## src/rtl/lsu_pkg.sv

```systemverilog
// Shared definitions for the data-memory load/store unit.
// Contents: RISC-V load/store funct3 encodings, the LSU state enum, the
// latency-counter width and a helper that expands a 4-bit byte-lane mask
// into a 32-bit bit mask.
package lsu_pkg;

    localparam logic [2:0] F3_B  = 3'b000;
    localparam logic [2:0] F3_H  = 3'b001;
    localparam logic [2:0] F3_W  = 3'b010;
    localparam logic [2:0] F3_BU = 3'b100;
    localparam logic [2:0] F3_HU = 3'b101;

    // Wide enough for MEM_LAT-1 with MEM_LAT in 1..4.
    localparam int unsigned LAT_CNT_W = 2;

    typedef enum logic [1:0] {
        IDLE = 2'd0,
        WAIT = 2'd1,
        RESP = 2'd2
    } lsu_state_e;

    function automatic logic [31:0] byte_mask_to_bits(input logic [3:0] bmask);
        logic [31:0] bits;
        for (int i = 0; i < 4; i++) begin
            bits[8*i +: 8] = {8{bmask[i]}};
        end
        return bits;
    endfunction

endpackage

```

## src/rtl/lsu_load_align.sv

```systemverilog
// Load data alignment: picks the byte or halfword lane out of the memory
// read word and sign- or zero-extends it; words pass through unchanged.
// Ports:
//   rd      in  32  memory read word
//   addr_lo in  2   low byte-address bits of the access
//   funct3  in  3   load funct3
//   data    out 32  aligned, extended load data
module lsu_load_align
    import lsu_pkg::*;
(
    input  logic [31:0] rd,
    input  logic [1:0]  addr_lo,
    input  logic [2:0]  funct3,
    output logic [31:0] data
);

    logic [7:0]  byte_sel;
    logic [15:0] half_sel;

    always_comb begin
        case (addr_lo)
            2'd0:    byte_sel = rd[7:0];
            2'd1:    byte_sel = rd[15:8];
            2'd2:    byte_sel = rd[23:16];
            default: byte_sel = rd[31:24];
        endcase
        half_sel = addr_lo[1] ? rd[31:16] : rd[15:0];

        case (funct3)
            F3_B:    data = {{24{byte_sel[7]}}, byte_sel};
            F3_BU:   data = {24'd0, byte_sel};
            F3_H:    data = {{16{half_sel[15]}}, half_sel};
            F3_HU:   data = {16'd0, half_sel};
            default: data = rd;
        endcase
    end

endmodule

```

## src/rtl/dmem_lsu.sv

```systemverilog
// Load/store unit between the execute stage and a word-addressed data memory.
// One request at a time: IDLE accepts, WAIT holds the memory port for MEM_LAT
// cycles (write strobe / read capture on the last one), RESP presents the
// response until it is taken. Illegal or misaligned requests skip WAIT and
// never touch the memory port.
// Ports:
//   clk, rst_n                       clock, async active-low reset
//   req_valid/req_ready              request handshake
//   req_we, req_funct3, req_addr,
//   req_wdata                        request payload
//   rsp_valid/rsp_ready              response handshake
//   rsp_rdata, rsp_err               response payload
//   mem_a, mem_we, mem_wd,
//   mem_write_mask, mem_rd           memory port
module dmem_lsu
    import lsu_pkg::*;
#(
    parameter int unsigned MEM_LAT = 1
) (
    input  logic        clk,
    input  logic        rst_n,
    input  logic        req_valid,
    output logic        req_ready,
    input  logic        req_we,
    input  logic [2:0]  req_funct3,
    input  logic [31:0] req_addr,
    input  logic [31:0] req_wdata,
    output logic        rsp_valid,
    input  logic        rsp_ready,
    output logic [31:0] rsp_rdata,
    output logic        rsp_err,
    output logic [31:0] mem_a,
    output logic        mem_we,
    output logic [31:0] mem_wd,
    output logic [31:0] mem_write_mask,
    input  logic [31:0] mem_rd
);

    lsu_state_e             state_q, state_d;
    logic [LAT_CNT_W-1:0]   cnt_q, cnt_d;
    logic                   we_q, we_d;
    logic [2:0]             f3_q, f3_d;
    logic [1:0]             addr_lo_q, addr_lo_d;
    logic [3:0]             bmask_q, bmask_d;
    logic [31:0]            rdata_q, rdata_d;
    logic                   err_q, err_d;
    logic [31:0]            mem_a_q, mem_a_d;
    logic [31:0]            mem_wd_q, mem_wd_d;

    logic        f3_ok;
    logic        misaligned;
    logic        req_legal;
    logic [31:0] req_wd;
    logic [3:0]  req_bmask;
    logic [31:0] load_data;
    logic        cnt_zero;

    assign cnt_zero = (cnt_q == '0);

    // Request classification and store lane placement.
    always_comb begin
        case (req_funct3)
            F3_B, F3_H, F3_W: f3_ok = 1'b1;
            F3_BU, F3_HU:     f3_ok = !req_we;
            default:          f3_ok = 1'b0;
        endcase
        misaligned = ((req_funct3[1:0] == 2'b01) && req_addr[0]) ||
                     ((req_funct3[1:0] == 2'b10) && (req_addr[1:0] != 2'b00));
        req_legal  = f3_ok && !misaligned;

        case (req_funct3[1:0])
            2'b00: begin
                req_wd    = {4{req_wdata[7:0]}};
                req_bmask = 4'b0001 << req_addr[1:0];
            end
            2'b01: begin
                req_wd    = {2{req_wdata[15:0]}};
                req_bmask = req_addr[1] ? 4'b1100 : 4'b0011;
            end
            default: begin
                req_wd    = req_wdata;
                req_bmask = 4'b1111;
            end
        endcase
    end

    lsu_load_align u_load_align (
        .rd      (mem_rd),
        .addr_lo (addr_lo_q),
        .funct3  (f3_q),
        .data    (load_data)
    );

    // State register.
    always_ff @(posedge clk or negedge rst_n) begin
        if (!rst_n) begin
            state_q <= IDLE;
        end else begin
            state_q <= state_d;
        end
    end

    // Next-state logic.
    always_comb begin
        state_d = state_q;
        unique case (state_q)
            IDLE: if (req_valid) state_d = req_legal ? WAIT : RESP;
            WAIT: if (cnt_zero)  state_d = RESP;
            RESP: if (rsp_ready) state_d = IDLE;
            default: state_d = IDLE;
        endcase
    end

    // Datapath next-state.
    always_comb begin
        cnt_d     = cnt_q;
        we_d      = we_q;
        f3_d      = f3_q;
        addr_lo_d = addr_lo_q;
        bmask_d   = bmask_q;
        rdata_d   = rdata_q;
        err_d     = err_q;
        mem_a_d   = mem_a_q;
        mem_wd_d  = mem_wd_q;
        case (state_q)
            IDLE: begin
                if (req_valid) begin
                    we_d      = req_we;
                    f3_d      = req_funct3;
                    addr_lo_d = req_addr[1:0];
                    rdata_d   = '0;
                    err_d     = !req_legal;
                    // Error requests leave the memory port untouched.
                    if (req_legal) begin
                        cnt_d    = LAT_CNT_W'(MEM_LAT - 1);
                        mem_a_d  = {req_addr[31:2], 2'b00};
                        mem_wd_d = req_wd;
                        bmask_d  = req_we ? req_bmask : 4'b0000;
                    end
                end
            end
            WAIT: begin
                if (!cnt_zero) begin
                    cnt_d = cnt_q - LAT_CNT_W'(1);
                end else if (!we_q) begin
                    rdata_d = load_data;
                end
            end
            default: ;
        endcase
    end

    always_ff @(posedge clk or negedge rst_n) begin
        if (!rst_n) begin
            cnt_q     <= '0;
            we_q      <= 1'b0;
            f3_q      <= '0;
            addr_lo_q <= '0;
            bmask_q   <= '0;
            rdata_q   <= '0;
            err_q     <= 1'b0;
            mem_a_q   <= '0;
            mem_wd_q  <= '0;
        end else begin
            cnt_q     <= cnt_d;
            we_q      <= we_d;
            f3_q      <= f3_d;
            addr_lo_q <= addr_lo_d;
            bmask_q   <= bmask_d;
            rdata_q   <= rdata_d;
            err_q     <= err_d;
            mem_a_q   <= mem_a_d;
            mem_wd_q  <= mem_wd_d;
        end
    end

    // Outputs decoded from the state register, so reset kills mem_we at once.
    always_comb begin
        req_ready      = (state_q == IDLE);
        rsp_valid      = (state_q == RESP);
        mem_we         = (state_q == WAIT) && we_q && cnt_zero;
        mem_write_mask = (state_q == WAIT) ? byte_mask_to_bits(bmask_q) : 32'd0;
        mem_a          = mem_a_q;
        mem_wd         = mem_wd_q;
        rsp_rdata      = rdata_q;
        rsp_err        = err_q;
    end

endmodule

```

## config.mk

```make
export PLATFORM = ihp-sg13g2
export DESIGN_NAME = dmem_lsu
export DESIGN_NICKNAME = d
export VERILOG_FILES = /design/src/rtl/lsu_pkg.sv /design/src/rtl/lsu_load_align.sv /design/src/rtl/dmem_lsu.sv
export SDC_FILE = /design/constraint.sdc
export NUM_CORES = 1
export LEC_CHECK = 0
export BUFFER_PORTS_ARGS = -buffer_cell sg13g2_buf_2
export CAP_MARGIN = 20
export CORE_MARGIN = 35
export CORE_UTILIZATION = 34
export CTS_BUF_LIST = sg13g2_buf_8 sg13g2_buf_16
export DETAILED_ROUTE_END_ITERATION = 7
export REMOVE_ABC_BUFFERS = 1
export SYNTH_ARGS = -nofsm -noshare
export SYNTH_HDL_FRONTEND = slang
export SYNTH_SLANG_ARGS = --single-unit
```

## constraint.sdc

```tcl
create_clock -name clk -period 1.36 [get_ports clk]
set_input_delay 0.136 -clock clk [delete_from_list [all_inputs] [get_ports clk]]
set_output_delay 0.136 -clock clk [all_outputs]
set_load 0.005 [all_outputs]
```

# --- Yosys cells after proc, flatten, opt, wreduce, memory -nomap -nowiden ---
# Index checks and enable logic that the tools add are counted.
classes:
  n_mux: 22
  reduce_logical: 24
  div: 0
  shift: 1
  n_mul: 0
  n_lt_le_gt_ge: 0
  add_sub_neg: 1
  bitwise: 0
  eq_ne: 19
ops:
  columns: ["cell", "n"]
  rows:
  - ["$mux 32", 4]
  - ["$pmux 32 s2", 2]
  - ["$pmux 32 s4", 1]
  - ["$pmux 8 s3", 1]
  - ["$mux 16", 1]
  - ["$mux 2", 7]
  - ["$eq 3x3->1 const B", 4]
  - ["$logic_not 2->1", 4]
  - ["$mux 4", 2]
  - ["$ne 2x2->1 const B", 4]
  - ["$pmux 4 s2", 1]
  - ["$reduce_and 4->1", 2]
  - ["$eq 2x1->1 const B", 3]
  - ["$eq 2x2->1 const B", 3]
  - ["$eq 3x1->1 const B", 2]
  - ["$logic_not 3->1", 2]
  - ["$pmux 2 s3", 1]
  - ["$reduce_and 3->1", 2]
  - ["$logic_and 1x1->1", 5]
  - ["$ne 2x1->1 const B", 2]
  - ["$pmux 2 s2", 1]
  - ["$reduce_bool 2->1", 2]
  - ["$shl 1x2->4 const A", 1]
  - ["$eq 3x2->1 const B", 1]
  - ["7 further kinds", 9]
totals:
  mem_count: 0
  rom_bits: 0
  latch_bits: 0
  register_bits: 109
  ram_bits: 0
  output_inout_bits: 132

# --- Longest topological paths before layout ---
logic_depth:
  depth_word: 8
  ltp_mapped: 9

# --- Modules after synthesis ---
# From an unflattened synthesis, not the netlist that was laid out.
unflattened:
  hier_cells: 533
  area_unflattened_um2: 10497.3
by_module_without_submodules:
  columns: ["mod", "instances", "cells_each", "area_each_um2", "seq_area_each_um2"]
  rows:
  - ["dmem_lsu", 1, 393, 9030.2, 5339.8]
  - ["lsu_load_align", 1, 140, 1467.1, 0.0]

# --- Least setup slack after synthesis ---
# Ideal clock, no wire load.
synth_path:
  path_kind: "reg-to-reg"
  startpoint: "register state_q[0]"
  endpoint: "register rdata_q[20], in the netlist rsp_rdata[20]"
  t_arrival_ns: 0.923
  path_buffers: 5
  required_time_ns: 1.240
  period_less_slack_ns: 1.043
  slack_ns: 0.317
  path_stages_with_launch: 10
  cell_sequence: "dfrbpq_1 > buf_8 > nor2b_2 > buf_8 > nand3b_1 > buf_4 > nand3b_1 > buf_4 > buf_8 > nand3_1"
synth_between:
  elab_chain_len: 3
  elab_cells_between_ends: 8
synth_lines:
  columns: ["item", "line_no", "source"]
  rows:
  - ["from (decl)", "dmem_lsu.sv:39", "lsu_state_e state_q, state_d;"]
  - ["from (signal assigned)", "dmem_lsu.sv:99", "state_q <= state_d;"]
  - ["$eq 2x1->1 or $logic_not 2->1 (tied branches)", "dmem_lsu.sv:125", "case (state_q)"]
  - ["$ne 2x2->1 (no line) or $reduce_bool 2->1 (tied branches)", null, null]
  - ["$reduce_and 4->1 (no line)", null, null]
  - ["to (signal assigned)", "dmem_lsu.sv:170", "rdata_q <= rdata_d;"]
  - ["to (decl)", "dmem_lsu.sv:45", "logic [31:0] rdata_q, rdata_d;"]
# Parallel ways exist; a longest one is shown, timed or not.
# A chain may end at the register's enable or synchronous reset.

# --- Worst setup path after layout ---
layout_path:
  startpoint: "register state_q[0]"
  endpoint: "output mem_write_mask[5]"
layout_between:
  elab_chain_len: 2
layout_lines:
  columns: ["item", "line_no", "source"]
  rows:
  - ["$eq 2x1->1", "dmem_lsu.sv:182", "mem_write_mask = (state_q == WAIT) ? byte_mask_to_bits(bmask_q) : 32'd0;"]
  - ["$mux 32", "dmem_lsu.sv:182", null]
  - ["to (decl)", "dmem_lsu.sv:35", "output logic [31:0] mem_write_mask,"]
# No other way between the ends.

==> results.cfg <==
[worst_hold_path]
hold_class = in2reg
hold_depth = 2
hold_start = req_addr[25]
min_to = mem_a[25]

[critical_path]
r2r_slack_ns = 0.12
path_class = reg2out
path_cells = nor2b_2 > buf_1 > and2_2 > buf_2
crit_required_ns = 1.22
reg2reg_depth = 5
regToRegStartpoint = state_q[0]
worstSetupEndpointType = output port
arrival_ns = 1.16
slowest_delay_ns = 0.26
slowest_stage = dfrbpq_1
cp-start-kind = flop
worst-path-max-fanout = 8
r2r-end = rsp_rdata[29]

[timing]
fin_tns_setup_ns = 0
fin_crit_ns = 1.292
fin_skew_ns = 0.01459
slew_headroom = 0.8567
min_period_over_period = 0.9499
worst_slew_pin_slew_ns = 0.3594
hold_violations = 0
rsz0062_at_grt = no
setup_viol = 0
drv_fanout = 1
clock.fmax_ghz = 0.7741
holdWs_ns = 0.02592
slew_violations = 0

[routing]
ant_nets = 0
routedWlPerCell_um = 36.12
vias_per_cell = 5.718
drtIter0Drc = 238
remaining_drc_errors = 0
routed_wl_mm = 29.51
num_vias = 4672
drt_first_pass_iters = 4

[job]
drv_cap = 0

[clocking]
cts_made_buffers = 17
cts_sinks = 109
clk_latency_ns = 0.31
cts_max_level = 4
clock_path_buffers = 2
cts_tree = built
cts_setup_buffers = 0
cts-root-buf = buf_8
clk_pin_slew_ns = 0.03

[global_routing]
grt_pass1_vias = 4952
grt_util_all_layers = 0.06293
grt_first_pass_wirelength_mm = 39.95
antenna_found_initial = 0
grt_overflow = 0
grt_max_degree = 17

[die]
die-area_um2 = 59530
taps = 0
num_rows = 45
pin_count = 236
dieWidth_um = 244.0
die_h_um = 244.0
initial_core_util = 0.3483
coreArea_um2 = 29560

[yosys]
syn_inst = 523
ys_types = 32
synth_area_per_cell_um2 = 19.68
ys_seq_area_frac = 0.5188
ys_ff_latch = 109
syn_area_um2 = 10290
ys_warn_count = 1

[finish]
drive_above_1_share = 0.3513
diodes = 0
final_area_um2 = 13530
final_nets = 920
fin_util = 0.4577
layout.cells.most_common_list = buf_2 (245), dfrbpq_1 (109), mux2_1 (90)
fillerInstances = 1783
final_common_cell = buf_2
syn2layout_area_growth_pct = 31.43

[pwr]
power.total_mw = 13.06
p_leak_nw = 1097
powerDensity_nw_per_um2 = 965.3
ir_drop_mv = 6.247

[place]
place_area_um2 = 12230
place.gp.congestion = 0.5951
dp_hpwl_mm = 24.46
numPortBuffers = 233

[status]
outcome = finished with violations
violations = fanout limit
## synthesized netlist by cell type
cell type / number / area (um^2)
mux2_1: 90 / 1633
nor2b_1: 21 / 190.5
and3_1: 3 / 38.10
or2_1: 6 / 54.43
a22oi_1: 4 / 43.39
inv_4: 1 / 10.89
and2_1: 6 / 54.43
o21ai_1: 60 / 544.3
nand2b_1: 7 / 63.50
a221oi_1: 15 / 217.7
a21oi_1: 23 / 208.7
buf_1: 48 / 348.4
nand3_1: 17 / 154.2
buf_16: 4 / 181.4
nor2_1: 13 / 94.35
buf_4: 2 / 29.03
mux4_1: 1 / 38.10
nor3_1: 1 / 9.072
nor2_2: 1 / 10.89
dfrbpq_1: 109 / 5340
nand2_2: 10 / 108.9
nor4_2: 2 / 43.55
nand2_1: 21 / 152.4
nor4_1: 1 / 10.89
buf_8: 9 / 212.3
tielo: 1 / 7.258
nand3b_1: 11 / 139.7
buf_2: 11 / 99.79
a21o_1: 14 / 177.8
nand2b_2: 1 / 14.52
nor2b_2: 1 / 12.70
inv_1: 9 / 48.99
## sequential cells by signal, summed over array words and instances, names as in the netlist, 2 cells and up
register / flops
state_q: 2
rsp_rdata: 32
bmask_q: 4
addr_lo_q: 2
mem_wd: 32
mem_a: 30
f3_q: 3
cnt_q: 2
## where the power goes
group | switching [mW] | internal, mW
Clock | 0.913 | 1.77
Sequential | 0.537 | 6.22
Combinational | 1.65 | 1.96
Total | 3.10 | 9.96
## stage by stage
| step | std cells | setup WS (ns) |
|---|---|---|
| final | 817 | 0.06819 |
| after global routing | 817 | 0.0009659 |
| after CTS | 785 | 0.007485 |
| after detailed placement | 765 | 0.04208 |
| after global placement | 764 | 0.06818 |
| after floorplan | 450 | -1.084 |
## metal layers
layer   GRT usage  part of all wire  up-vias  wire length (um)
Metal5          0                 0        -                 0
Metal4          0            0.0085        0               250
Metal3     0.1092              0.47       41             13870
Metal2     0.1459              0.52     2152             15390
Metal1          -                 -     2479                 -
## worst max path at each step
| stage | from | end | slack, ns | depth (start not counted) |
|---|---|---|---|---|
| after floorplan | state_q[1] | bmask_q[0] | -1.08 | 4 |
| after CTS | state_q[0] | mem_write_mask[9] | 0.007 | 4 |
| after detailed placement | req_funct3[0] | mem_wd[2] | 0.04 | 7 |
| final | state_q[0] | mem_write_mask[5] | 0.07 | 4 |
| after global placement | req_funct3[0] | mem_wd[31] | 0.07 | 7 |
| after global routing | state_q[0] | mem_write_mask[30] | 0.001 | 4 |
## layout make-up
cell class,count,area (um^2),area share
clock buffers,17,749.3,0.05539
clock inverters,3,16.33,0.001207
inverters,10,59.88,0.004426
multi-input cells,329,4023,0.2973
flip-flops and latches,109,5340,0.3947
tie cells,2,14.52,0.001073
repair buffers,347,3326,0.2458
## cells by family (layout without fill, tap and decap cells)
kind of cell           count (synthesis)  count (layout)  share of synthesized area
AO/OA/AOI/OAI                        116             116                     0.1158
buffers and inverters                 84             377                    0.09043
flip-flops                           109             109                     0.5188
multiplexers                          91              91                     0.1624
other                                  1               2                  0.0007051
AND/OR/NAND/NOR                      122             122                     0.1119
## repair_timing
| item | in CTS | in global routing |
|---|---|---|
| resized for setup | 2 | 2 |
| hold buffers | 0 | 32 |
| setup endpoints to repair | 12 | 16 |
| endpoints found under the hold margin | 0 | 32 |
## critical path: cells and delay by family (launching register included)
| family | cells | cell delay, ns |
|---|---|---|
| AND/OR/NAND/NOR | 2 | 0.34 |
| flip-flops | 1 | 0.26 |
| buffers and inverters | 2 | 0.26 |
Power figures use the tool's default switching activity.
